## config.mk

```make
export PLATFORM = ihp-sg13g2
export DESIGN_NAME = corefifo_ptr_sync_multi
export DESIGN_NICKNAME = d
export VERILOG_FILES = /design/src/rtl/corefifo_ptr_sync_pkg.sv /design/src/rtl/corefifo_ptr_sync_ch.sv /design/src/rtl/corefifo_ptr_sync_multi.sv
export SDC_FILE = /design/constraint.sdc
export NUM_CORES = 1
export LEC_CHECK = 0
export BUFFER_PORTS_ARGS = -buffer_cell sg13g2_buf_4
export CORE_AREA = 18 18 81 84
export DETAILED_ROUTE_END_ITERATION = 16
export DIE_AREA = 0 0 99 102
export GPL_ROUTABILITY_DRIVEN = 0
export HOLD_SLACK_MARGIN = 0.05
export PLACE_DENSITY = 0.64
export SYNTH_ARGS = -nofsm -noshare
export SYNTH_HDL_FRONTEND = slang
export SYNTH_SLANG_ARGS = --single-unit
```

## constraint.sdc

```tcl
create_clock -name clk -period 1 [get_ports clk]
set_input_delay 0.1 -clock clk [delete_from_list [all_inputs] [get_ports clk]]
set_output_delay 0.1 -clock clk [all_outputs]
set_load 0.005 [all_outputs]
```

## src/rtl/corefifo_ptr_sync_pkg.sv

```systemverilog
// Shared constants and helpers for the multi-channel FIFO pointer synchroniser.
// Build option: COREFIFO_PTR_SYNC_GRAY_DECODE_EN selects binary output decoding.
package corefifo_ptr_sync_pkg;

  localparam int MAX_STAGES = 8;
  localparam int MAX_CH     = 8;
  localparam int MIN_STAGES = 2;
  localparam int GRAY_MAX_W = 32;

  function automatic int clog2(input int value);
    int result;
    result = 0;
    while ((1 << result) < value) result++;
    return result;
  endfunction

  // Upper bits are zero for narrower pointers, so they decode to zero as well.
  function automatic logic [GRAY_MAX_W-1:0] gray2bin(input logic [GRAY_MAX_W-1:0] gray);
    logic [GRAY_MAX_W-1:0] bin;
    bin[GRAY_MAX_W-1] = gray[GRAY_MAX_W-1];
    for (int i = GRAY_MAX_W - 2; i >= 0; i--) begin
      bin[i] = bin[i+1] ^ gray[i];
    end
    return bin;
  endfunction

endpackage

```

## src/rtl/corefifo_ptr_sync_ch.sv

```systemverilog
// One pointer channel: flop chain into clk, stability qualifier and accept register.
// Build option: COREFIFO_PTR_SYNC_GRAY_DECODE_EN makes sync_out carry the binary pointer.
module corefifo_ptr_sync_ch
  import corefifo_ptr_sync_pkg::*;
#(
  parameter int NUM_STAGES    = 2,
  parameter int WIDTH         = 4,
  parameter int STABLE_CYCLES = 1
) (
  input  logic             clk,
  input  logic             srst,
  input  logic [WIDTH-1:0] inp,
  output logic [WIDTH-1:0] sync_out,
  output logic             sync_valid,
  output logic             sync_stable
);

  localparam int CNT_W = (STABLE_CYCLES == 0) ? 1 : clog2(STABLE_CYCLES + 1);
  localparam logic [CNT_W-1:0] CNT_MAX = CNT_W'(STABLE_CYCLES);

  logic [WIDTH-1:0] stage [NUM_STAGES];
  logic [WIDTH-1:0] fin;
  logic [WIDTH-1:0] fin_out;
  logic [WIDTH-1:0] last_q;
  logic [WIDTH-1:0] acc_gray;
  logic [CNT_W-1:0] cnt;
  logic             qualified;
  logic             accept;

  assign fin = stage[NUM_STAGES-1];

  // A stale saturated count must not qualify a value that only just arrived.
  assign qualified = (STABLE_CYCLES == 0) || ((cnt == CNT_MAX) && (fin == last_q));
  assign accept    = qualified && (fin != acc_gray);

`ifdef COREFIFO_PTR_SYNC_GRAY_DECODE_EN
  assign fin_out = WIDTH'(gray2bin(GRAY_MAX_W'(fin)));
`else
  assign fin_out = fin;
`endif

  always_ff @(posedge clk) begin
    if (srst) begin
      for (int i = 0; i < NUM_STAGES; i++) begin
        stage[i] <= '0;
      end
      last_q      <= '0;
      cnt         <= '0;
      acc_gray    <= '0;
      sync_out    <= '0;
      sync_valid  <= 1'b0;
      sync_stable <= 1'b0;
    end else begin
      stage[0] <= inp;
      for (int i = 1; i < NUM_STAGES; i++) begin
        stage[i] <= stage[i-1];
      end
      last_q <= fin;
      if (fin != last_q) begin
        cnt <= '0;
      end else if (cnt != CNT_MAX) begin
        cnt <= cnt + CNT_W'(1);
      end
      sync_valid  <= accept;
      sync_stable <= qualified && ((fin == acc_gray) || accept);
      if (accept) begin
        acc_gray <= fin;
        sync_out <= fin_out;
      end
    end
  end

endmodule

```

## src/rtl/corefifo_ptr_sync_multi.sv

```systemverilog
// NUM_CH independent gray pointer synchronisers with stability qualification.
// Build option: COREFIFO_PTR_SYNC_GRAY_DECODE_EN decodes sync_out to binary.
module corefifo_ptr_sync_multi
  import corefifo_ptr_sync_pkg::*;
#(
  parameter int NUM_STAGES    = 2,
  parameter int ADDRWIDTH     = 3,
  parameter int NUM_CH        = 1,
  parameter int STABLE_CYCLES = 1
) (
  input  logic                            clk,
  input  logic                            srst,
  input  logic [NUM_CH*(ADDRWIDTH+1)-1:0] inp,
  output logic [NUM_CH*(ADDRWIDTH+1)-1:0] sync_out,
  output logic [NUM_CH-1:0]               sync_valid,
  output logic [NUM_CH-1:0]               sync_stable
);

  localparam int W = ADDRWIDTH + 1;

  // Out-of-range depths are pulled into the supported window rather than breaking the chain.
  localparam int STAGES = (NUM_STAGES < MIN_STAGES) ? MIN_STAGES :
                          (NUM_STAGES > MAX_STAGES) ? MAX_STAGES : NUM_STAGES;

  for (genvar c = 0; c < NUM_CH; c++) begin : g_ch
    corefifo_ptr_sync_ch #(
      .NUM_STAGES   (STAGES),
      .WIDTH        (W),
      .STABLE_CYCLES(STABLE_CYCLES)
    ) u_ch (
      .clk        (clk),
      .srst       (srst),
      .inp        (inp[c*W +: W]),
      .sync_out   (sync_out[c*W +: W]),
      .sync_valid (sync_valid[c]),
      .sync_stable(sync_stable[c])
    );
  end

endmodule

```

==> out/results.ini, run 1 <==
[die]
rows=17
nWellTaps=0
chipWidth_um=99
die_h_um=102
start_util_pct=34.2
die_area_mm2=0.0101
pin_count=12
core_area_mm2=0.00401

[clock_tree]
post_cts.repair.setup_buffers=0
tritoncts=built
clk_latency_ns=0.18
cts_buffer_depth=2
numCtsBuffers=5
cts_hold_buf=5
cts-htree-levels=2
cts_sinks=19
clk_pin_slew_ns=0.05
post_cts_resized=0
cts_root_buffer=buf_2

[setup_path]
crit_required_ns=1.07
worst-endpoint-arrival_ns=0.99
crit_chain=xor2_1 -> nor4_2 -> nand2_2 -> mux2_1
r2r_setup_slack_ns=0.08
critPathSlowestCell=dfrbpq_1
cp-end-kind=register
critPathKind=register to register
critPathMaxFanout=4
path_delay_family=simple AND/OR/NAND/NOR gates
max_stage_delay_ns=0.21
cp-start-kind=register
critPathBufInv=0

[final_layout]
nFillCells=239
final_util_pct=44.6
register_area_um2=931
multi_input_comb_area_um2=412
fin_nets=103
area_delta_synth_final_pct=30.3
drive_gt1_share_pct=19.8
insertedDiodeCount=0

[run]
drv_cap=0

[timing]
drv_fanout=0
min_period_ns=0.922
fmax_mhz=1090
fin_tns_setup_ns=0
hold_viol=0
finalClockSkew_ns=0.00142
grt_setup_unrepaired=false
slew_headroom_pct=93.3
final-setup-viol-count=0
finalMaxSlewViolations=0
min_period_over_period_pct=92.2
tightestPinTransition_ns=0.168

[synth]
netlist_area_mm2=0.00137
synth_top_area_share_pct=67.9
syn_area_per_cell_um2=24.5
synth_cells=56
yosys-top-cells-count=dfrbpq_1, nor2b_1, mux2_1, xnor2_1, xor2_1
ys_ff_latch=19
synth_warnings=1
synth_area_leaders=dfrbpq_1, nor2b_1, mux2_1, xnor2_1, xor2_1
seq_area_frac_synth_pct=67.9
ys.flop_type=dfrbpq_1
synth_top_area_cell=dfrbpq_1
yosysUniqueCellTypes=14
yosysMostFrequentCell=dfrbpq_1

[drt]
vias_per_cell=4.48
drc=0
drt-wirelength-per-cell_um=17.5
via_count=430
drt-pass1-iter-count=2
antenna_left=0
drt_iter0_markers=27
drt-total-wl_um=1680

[grt]
antenna_found_initial=0
grt.overflow.total=0
grt_max_degree=9
grt_pass1_vias=493
grt_pass1_wl_um=2760
grt_usage_pct=2.75

[power_and_ir_drop]
power_leakage_uw=0.148
switching_power_uw=193
comb_power_share_pct=6.4
swShare_pct=13.8
p_seq_share_pct=75.6
intPower_uw=1210
p_clk_share_pct=18.0
powerDensity_mw_per_mm2=787
ir_drop_uv=3370

[placement]
portBuffers=11
dp_hpwl_um=1340

[outcome]
outcome=complete, no violations

[worst_hold_path]
hold_class=register to register

## state kept, by name, indices dropped and copies added, names as in the netlist
register               cells
g_ch.u_ch.cnt              1
g_ch.u_ch.sync_out         4
g_ch.u_ch.stage            8
g_ch.u_ch.sync_valid       1
g_ch.u_ch.sync_stable      1
g_ch.u_ch.last_q           4
## layout make-up
cell class                 count  area share (%)
tie                           19            7.72
clock buffer                   5            2.54
multi-input combinational     34            23.0
sequential                    19            52.1
timing repair buffer          18            14.3
clock inverter                 1           0.305
## cell families after synthesis
group | share of synthesized area (%)
other | 0.529
flip-flops | 67.9
multiplexers | 5.29
buffers and inverters | 1.59
XOR/XNOR | 8.47
AND/OR/NAND/NOR | 16.3
## per-stage QoR
step           power [uW]  hold slack (ns)  cell area (um2)  cells  setup WS (ns)
2_1_floorplan        1130            0.190             1500     74          0.166
6_report             1410            0.264             1790     96         0.0785
3_3_place_gp         1150            0.247             1650     85          0.109
5_1_grt              1460            0.278             1790     96         0.0147
4_1_cts              1420            0.265             1790     96         0.0653
3_5_place_dp         1160            0.249             1650     85         0.0860
## path summary, 6_finish.rpt
path / start / endpoint / cells past startpoint
worst max-delay path: g_ch[0].u_ch.stage[0][5]$_SDFF_PP0_ / g_ch[0].u_ch.sync_out[3]$_SDFFE_PP0P_ / 4
worst min-delay path: g_ch[0].u_ch.stage[0][3]$_SDFF_PP0_ / g_ch[0].u_ch.stage[0][7]$_SDFF_PP0_ / 1
worst max register to register: g_ch[0].u_ch.stage[0][5]$_SDFF_PP0_ / g_ch[0].u_ch.sync_out[3]$_SDFFE_PP0P_ / 4
worst min register to register: g_ch[0].u_ch.stage[0][3]$_SDFF_PP0_ / g_ch[0].u_ch.stage[0][7]$_SDFF_PP0_ / 1
## power groups by stage
stage	sequential [uW]	combinational (uW)	clock (uW)
final	1060	89.6	253
after global routing	1060	98.6	301
after floorplan	1080	54.8	0
after global placement	1080	76.3	0
after detailed placement	1080	77.3	0
after CTS	1060	89.7	270
## cells in the final DEF, fill, tap and decap left out, drive strengths merged
cell	n
xnor2	4
xor2	4
nor2b	17
tiehi	19
nand4	1
dlygate4sd3	5
buf	18
mux2	4
and2	1
inv	1
and3	1
dfrbpq	19
nand2	1
nor4	1
## per-layer routing
layer,part of all wire (%),up-vias,routed length [um],global-route usage [%]
Metal1,-,255,-,-
Metal2,53,173,889,6.30
Metal3,46,2,778,4.83
Metal4,0.89,0,15,0
Metal5,0,-,0,0
(Power assumes the default switching activity.)
==> run 2, diff against run 1 <==
--- a/config.mk
+++ b/config.mk
@@ -5,13 +5,14 @@
 export SDC_FILE = /design/constraint.sdc
 export NUM_CORES = 1
 export LEC_CHECK = 0
+export ABC_AREA = 1
 export BUFFER_PORTS_ARGS = -buffer_cell sg13g2_buf_4
 export CORE_AREA = 18 18 81 84
 export DETAILED_ROUTE_END_ITERATION = 16
 export DIE_AREA = 0 0 99 102
 export GPL_ROUTABILITY_DRIVEN = 0
 export HOLD_SLACK_MARGIN = 0.05
-export PLACE_DENSITY = 0.64
+export PLACE_DENSITY = 0.66
 export SYNTH_ARGS = -nofsm -noshare
 export SYNTH_HDL_FRONTEND = slang
 export SYNTH_SLANG_ARGS = --single-unit
==> run 2 against run 1 <==
Register-to-register slack about the same; critical path type unchanged; clock-buffer cell count unchanged; wire length is 8.4% higher; cell count grew 17%; synthesized cell count increased by 25%; sequential cell count unchanged; largest cell class unchanged.
==> out/results.ini, run 2 <==
[die]
die_h_um=102  ; unchanged
chipWidth_um=99  ; unchanged
start_util_pct=35.6  ; +1.4 points
rows=17  ; unchanged
nWellTaps=0  ; unchanged
pin_count=12  ; unchanged
core_area_mm2=0.00401  ; unchanged
die_area_mm2=0.0101  ; unchanged

[setup_path]
path_common_cell=nand2_2
critPathMaxFanout=4  ; unchanged
cp-end-kind=register
worst-endpoint-arrival_ns=1.00  ; about the same
rr_startpoint=g_ch[0].u_ch.stage[0][6]$_SDFF_PP0_
cp-start-kind=register
critPathBufInv=0  ; unchanged
reg2reg_depth=6  ; +2
critPathSlowestCell=dfrbpq_2
crit_required_ns=1.07  ; about the same
crit_chain=xnor2_1 -> nand2_2 -> nor3_2 -> nand2_2 -> nand2b_2 -> nor2b_2
path_delay_family=simple AND/OR/NAND/NOR gates
critPathKind=register to register
r2r_end=g_ch[0].u_ch.sync_out[2]$_SDFFE_PP0P_
r2r_setup_slack_ns=0.07  ; about the same
max_stage_delay_ns=0.21  ; about the same

[synth]
synth_top_area_share_pct=65.2  ; -2.7 points
seq_area_frac_synth_pct=65.2  ; -2.7 points
yosysMostFrequentCell=dfrbpq_1
syn_area_per_cell_um2=20.4  ; -17%
synth_top_area_cell=dfrbpq_1
ys_ff_latch=19  ; unchanged
netlist_area_mm2=0.00143  ; +4.1%
yosysUniqueCellTypes=17  ; +3
synth_area_leaders=dfrbpq_1, nor2b_1, xnor2_1, xor2_1, nand2_1
synth_cells=70  ; +25%
ys.flop_type=dfrbpq_1
synth_warnings=1  ; unchanged
yosys-top-cells-count=dfrbpq_1, nor2b_1, nand2_1, nor2_1

[power_and_ir_drop]
power_leakage_uw=0.144  ; -2.9%
powerDensity_mw_per_mm2=772  ; -1.8%
ir_drop_uv=5010  ; +49%
p_clk_share_pct=18.2  ; +0.2 points
intPower_uw=1230  ; +1.1%
swShare_pct=15.2  ; +1.4 points
comb_power_share_pct=7.8  ; +1.4 points
p_seq_share_pct=74.0  ; -1.6 points
switching_power_uw=219  ; +13%
power_uw=1440  ; +2.8%

[worst_hold_path]
hold_class=register to register
min_to=g_ch[0].u_ch.stage[0][5]$_SDFF_PP0_
hp-start=g_ch[0].u_ch.stage[0][1]$_SDFF_PP0_
holdPathStages=1  ; unchanged

[outcome]
outcome=complete, no violations

[final_layout]
drive_gt1_share_pct=25.9  ; +6.1 points
final_common_cell=tiehi
regMostFlops=g_ch.u_ch.stage
register_area_um2=936  ; +0.58%
largest_reg_flops=8  ; unchanged
fin_nets=119  ; +16%
area_delta_synth_final_pct=31.0
insertedDiodeCount=0  ; unchanged
design_area_mm2=0.00187  ; +4.7%
mostFrequentLayoutCells=tiehi, dfrbpq_1, buf_4
multi_input_comb_area_um2=454  ; +10%
largestRegisters=g_ch.u_ch.stage (8), g_ch.u_ch.last_q (4), g_ch.u_ch.sync_out (4)
nFillCells=236  ; -1.3%

[drt]
drc=0  ; unchanged
via_count=479  ; +11%
antenna_left=0  ; unchanged
vias_per_cell=4.28  ; -4.5%
drt-pass1-iter-count=3  ; +1
drt-wirelength-per-cell_um=16.3  ; -7.0%
drt-total-wl_um=1820  ; +8.4%
drt_iter0_markers=36  ; +33%

[timing]
hold_viol=0  ; unchanged
fin_tns_setup_ns=0  ; unchanged
final-setup-viol-count=0  ; unchanged
tightestPinTransition_ns=0.166  ; -0.00226 ns
slew_headroom_pct=93.4  ; about the same
finalMaxSlewViolations=0  ; unchanged
drv_fanout=0  ; unchanged
grt_setup_unrepaired=false
min_period_over_period_pct=92.5  ; +0.38 points
min_period_ns=0.925  ; +0.00380 ns
finalClockSkew_ns=0.00498  ; +0.00356 ns
fmax_mhz=1080  ; -0.41%

[placement]
place_area_mm2=0.00173  ; +4.7%
portBuffers=11  ; unchanged
dp_hpwl_um=1390  ; +3.6%

[grt]
grt_pass1_vias=513  ; +4.1%
grt_usage_pct=3.01  ; +0.26 points
antenna_found_initial=0  ; unchanged
grt.overflow.total=0  ; unchanged
grt_max_degree=8  ; -1
grt_pass1_wl_um=3070  ; +11%

[clock_tree]
tritoncts=built
cts_buffer_depth=2  ; unchanged
cts_sinks=19  ; unchanged
numCtsBuffers=5  ; unchanged
cts_root_buffer=buf_2
clk_latency_ns=0.19  ; about the same
post_cts.repair.setup_buffers=0  ; unchanged
cts-htree-levels=2  ; unchanged
clk_pin_slew_ns=0.06  ; about the same

[run]
drv_cap=0  ; unchanged

[run 2: cell types whose count changed in the layout (fill, tap and decap cells not counted), moves of 2 or more]
cell	before	now
nand2_1	0	7
nor2_1	0	5
mux2_1	4	0
nand2_2	1	3
dfrbpq_2	0	3
nand3_1	0	4
inv_1	1	5
nor2b_1	16	10
nand2b_2	0	2
dfrbpq_1	19	16
[run 2: stage by stage]
stage / instances / hold WS [ns] / utilization [%] / setup WS (ns)
2_1_floorplan: 88 / 0.156 / - / 0.144
3_3_place_gp: 101 / 0.248 / 43.2 / 0.0979
3_5_place_dp: 101 / 0.248 / 43.2 / 0.0656
4_1_cts: 108 / 0.0509 / 44.9 / 0.0452
5_1_grt: 112 / 0.275 / 46.7 / 0.00939
6_report: 112 / 0.262 / 46.7 / 0.0747
[run 2: how the worst max path moves through the flow]
stage / start / end / slack [ns] / cells after the start
3_3_place_gp: g_ch[0].u_ch.stage[0][5]$_SDFF_PP0_ / g_ch[0].u_ch.sync_out[0]$_SDFFE_PP0P_ / 0.1 / 6
3_5_place_dp: g_ch[0].u_ch.stage[0][4]$_SDFF_PP0_ / g_ch[0].u_ch.sync_out[0]$_SDFFE_PP0P_ / 0.07 / 6
5_1_grt: g_ch[0].u_ch.stage[0][7]$_SDFF_PP0_ / g_ch[0].u_ch.sync_out[1]$_SDFFE_PP0P_ / 0.009 / 7
6_report: g_ch[0].u_ch.stage[0][6]$_SDFF_PP0_ / g_ch[0].u_ch.sync_out[2]$_SDFFE_PP0P_ / 0.07 / 6
2_1_floorplan: g_ch[0].u_ch.stage[0][5]$_SDFF_PP0_ / g_ch[0].u_ch.sync_out[0]$_SDFFE_PP0P_ / 0.14 / 6
4_1_cts: g_ch[0].u_ch.stage[0][4]$_SDFF_PP0_ / g_ch[0].u_ch.sync_out[2]$_SDFFE_PP0P_ / 0.05 / 6
[run 2: cells by family after synthesis]
family | after synthesis | share of synthesized area [%]
and+or+nand+nor | 36 | 23.6
buffers and inverters | 6 | 2.54
other | 1 | 0.508
xor gates and xnor gates | 8 | 8.13
DFF | 19 | 65.2
[run 2: what timing repair did]
action	CTS	global route
hold endpoints to repair	1	4
resized for setup	0	3
hold buffers	1	4
setup endpoints to repair	0	4
[run 2: power groups by stage]
stage | Sequential (uW) | Combinational (uW) | Clock [uW]
2_1_floorplan | 1080 | 66.2 | 0
3_3_place_gp | 1080 | 98.6 | 0
3_5_place_dp | 1080 | 100 | 0
4_1_cts | 1070 | 103 | 275
5_1_grt | 1070 | 125 | 304
6_report | 1070 | 113 | 263
[run 2: final cells by class]
| type | instances | share of cell area (%) |
|---|---|---|
| Inverter | 5 | 1.55 |
| Clock inverter | 1 | 0.291 |
| Tie cell | 19 | 7.37 |
| Clock buffer | 5 | 2.42 |
| Multi-Input combinational cell | 44 | 24.2 |
| Timing Repair Buffer | 19 | 14.1 |
| Sequential cell | 19 | 50.0 |
[run 2: per-layer routing]
layer / vias up / GRT usage, % / routed length [um]
Metal3: 2 / 4.68 / 776
Metal4: 0 / 0 / 14
Metal2: 183 / 7.66 / 1030
Metal5: - / 0 / 0
Metal1: 294 / - / -
[run 2: worst register-to-register path, stage by stage, from the launching register on]
cell	delay (ns)
dfrbpq_2	0.21
xnor2_1	0.10
nand2_2	0.08
nor3_2	0.17
nand2_2	0.11
nand2b_2	0.04
nor2b_2	0.09
==> run 3, diff against run 2 <==
--- a/config.mk
+++ b/config.mk
@@ -6,13 +6,13 @@
 export NUM_CORES = 1
 export LEC_CHECK = 0
 export ABC_AREA = 1
-export BUFFER_PORTS_ARGS = -buffer_cell sg13g2_buf_4
 export CORE_AREA = 18 18 81 84
 export DETAILED_ROUTE_END_ITERATION = 16
 export DIE_AREA = 0 0 99 102
+export DONT_BUFFER_PORTS = 1
 export GPL_ROUTABILITY_DRIVEN = 0
 export HOLD_SLACK_MARGIN = 0.05
-export PLACE_DENSITY = 0.66
+export PLACE_DENSITY = 0.62
 export SYNTH_ARGS = -nofsm -noshare
 export SYNTH_HDL_FRONTEND = slang
 export SYNTH_SLANG_ARGS = --single-unit
==> run 3 against run 2 <==
Die area is the same; register-to-register slack is essentially flat; hold slack lost 0.19 ns; cell area shrank 8.8%; sequential cell count is the same; global-route usage shrank 0.11 points; core utilization shrank 4.1 points; critical path depth is the same; wire length shrank 4.4%; sequential power is essentially flat; combinational power shrank 20%; highest routed layer unchanged.
==> out/results.ini, run 3 (synthesis gave the netlist of run 2 again) <==
[die]
nWellTaps=0  ; unchanged
die_area_mm2=0.0101  ; unchanged
pin_count=12  ; unchanged
rows=17  ; unchanged
start_util_pct=35.6  ; unchanged
chipWidth_um=99  ; unchanged
die_h_um=102  ; unchanged
core_area_mm2=0.00401  ; unchanged

[drt]
via_count=444  ; -7.3%
drt-total-wl_um=1740  ; -4.4%
vias_per_cell=4.44  ; +3.8%
drc=0  ; unchanged
wl_metal4_um=6  ; -57%
drt-pass1-iter-count=2  ; -1
antenna_left=0  ; unchanged
drt_iter0_markers=6  ; -83%
wl_metal2_um=997  ; -3.6%
drt-wirelength-per-cell_um=17.4  ; +7.1%
wl_metal3_um=739  ; -4.8%

[setup_path]
crit_path_start=g_ch[0].u_ch.stage[0][7]$_SDFF_PP0_
r2r_setup_slack_ns=0.08  ; about the same
critPathKind=register to register
cp-start-kind=register
setup.worst_path.end=g_ch[0].u_ch.sync_out[2]$_SDFFE_PP0P_
reg2reg_depth=6  ; unchanged
worst-endpoint-arrival_ns=0.99  ; about the same
crit_required_ns=1.07  ; about the same
r2r_end=g_ch[0].u_ch.sync_out[2]$_SDFFE_PP0P_
critPathMaxFanout=4  ; unchanged
rr_startpoint=g_ch[0].u_ch.stage[0][7]$_SDFF_PP0_
cp-end-kind=register

[timing]
worst_slack_ns=0.0790  ; +0.00433 ns
slew_headroom_pct=93.3  ; about the same
drv_fanout=0  ; unchanged
finalClockSkew_ns=0.00112  ; -0.00386 ns
final-setup-viol-count=0  ; unchanged
min_period_over_period_pct=92.1  ; -0.43 points
finalMaxSlewViolations=0  ; unchanged
grt_setup_unrepaired=false
tightestPinTransition_ns=0.167  ; +0.00122 ns
hold_viol=0  ; unchanged
fmax_mhz=1090  ; +0.47%
min_period_ns=0.921  ; -0.00433 ns
fin_tns_setup_ns=0  ; unchanged

[outcome]
outcome=complete, no violations

[grt]
grt_max_degree=16  ; +8
grt_pass1_wl_um=3010  ; -1.9%
antenna_found_initial=0  ; unchanged
grt_usage_pct=2.90  ; -0.11 points
grt.overflow.total=0  ; unchanged
grt_pass1_vias=476  ; -7.2%

[worst_hold_path]
hold_class=primary input to register

[clock_tree]
clk_pin_slew_ns=0.05  ; about the same
clk_latency_ns=0.18  ; about the same
cts_root_buffer=buf_2
post_cts.repair.setup_buffers=0  ; unchanged
numCtsBuffers=5  ; unchanged
cts-htree-levels=2  ; unchanged
cts_sinks=19  ; unchanged
cts_buffer_depth=2  ; unchanged
tritoncts=built

[power_and_ir_drop]
power_uw=1420  ; -1.9%
power_leakage_uw=0.152  ; +5.7%
powerDensity_mw_per_mm2=831  ; +7.6%
ir_drop_uv=7170  ; +43%

[final_layout]
largestRegisters=g_ch.u_ch.stage (8), g_ch.u_ch.last_q (4), g_ch.u_ch.sync_out (4)
area_delta_synth_final_pct=19.4
drive_gt1_share_pct=19.0  ; -6.9 points
regMostFlops=g_ch.u_ch.stage
nFillCells=238  ; +0.85%
insertedDiodeCount=0  ; unchanged
mostFrequentLayoutCells=tiehi, dfrbpq_1, nor2b_1
fin_nets=107  ; -10%
final_common_cell=tiehi
design_area_mm2=0.00171  ; -8.8%
largest_reg_flops=8  ; unchanged

[placement]
dp_slack_ns=0.0635  ; -0.00204 ns
portBuffers=0  ; -11
place_area_mm2=0.00155  ; -10%
dp_hpwl_um=1250  ; -10%

[run]
drv_cap=0  ; unchanged

-- run 3: how the worst min path moves through the flow --
stage          from                                     to  slack [ns]  cells after the start
2_1_floorplan  srst      g_ch[0].u_ch.last_q[0]$_SDFF_PP0_        0.16                      1
3_3_place_gp   srst      g_ch[0].u_ch.last_q[3]$_SDFF_PP0_        0.16                      1
3_5_place_dp   srst      g_ch[0].u_ch.last_q[1]$_SDFF_PP0_        0.16                      1
4_1_cts        srst  g_ch[0].u_ch.sync_out[0]$_SDFFE_PP0P_        0.07                      3
5_1_grt        srst  g_ch[0].u_ch.sync_out[2]$_SDFFE_PP0P_        0.07                      3
6_report       srst  g_ch[0].u_ch.sync_out[0]$_SDFFE_PP0P_        0.07                      3
-- run 3: critical path: stages, from the launching register on --
cell and delay (ns):
dfrbpq_2 0.21, xnor2_1 0.11, nand2_2 0.08, nor3_2 0.16, nand2_2 0.11, nand2b_2 0.04
nor2b_2 0.09
-- run 3: layout make-up --
cell class | instances | area, um2 | area share, %
clock buffer | 5 | 45.4 | 2.66
clock inverter | 1 | 5.44 | 0.319
timing repair buffer | 7 | 96.2 | 5.64
sequential | 19 | 938 | 55.0
multi-input combinational | 44 | 454 | 26.6
tie | 19 | 138 | 8.09
inverter | 5 | 29.0 | 1.70
-- run 3: power by group --
part / internal [uW] / switching [uW]
Combinational: 46.3 / 43.7
Clock: 102 / 152
Sequential: 1060 / 11.3
-- run 3: metrics by stage --
stage	util (%)	hold slack, ns	instances
after floorplan	-	0.156	88
after global placement	38.7	0.164	87
after detailed placement	38.7	0.165	87
after CTS	42.0	0.0651	98
after global routing	42.5	0.0720	100
final	42.5	0.0676	100
-- run 3: repair_timing --
action	in CTS	in global routing
setup endpoints to repair	0	4
hold endpoints to repair	17	0
hold buffers	5	0
gates resized for setup	0	4
-- run 3: metal layers --
| layer | track usage [%] | share of wire, % |
|---|---|---|
| Metal2 | 6.82 | 57 |
| Metal3 | 4.94 | 42 |
| Metal4 | 0 | 0.34 |
| Metal5 | 0 | 0 |
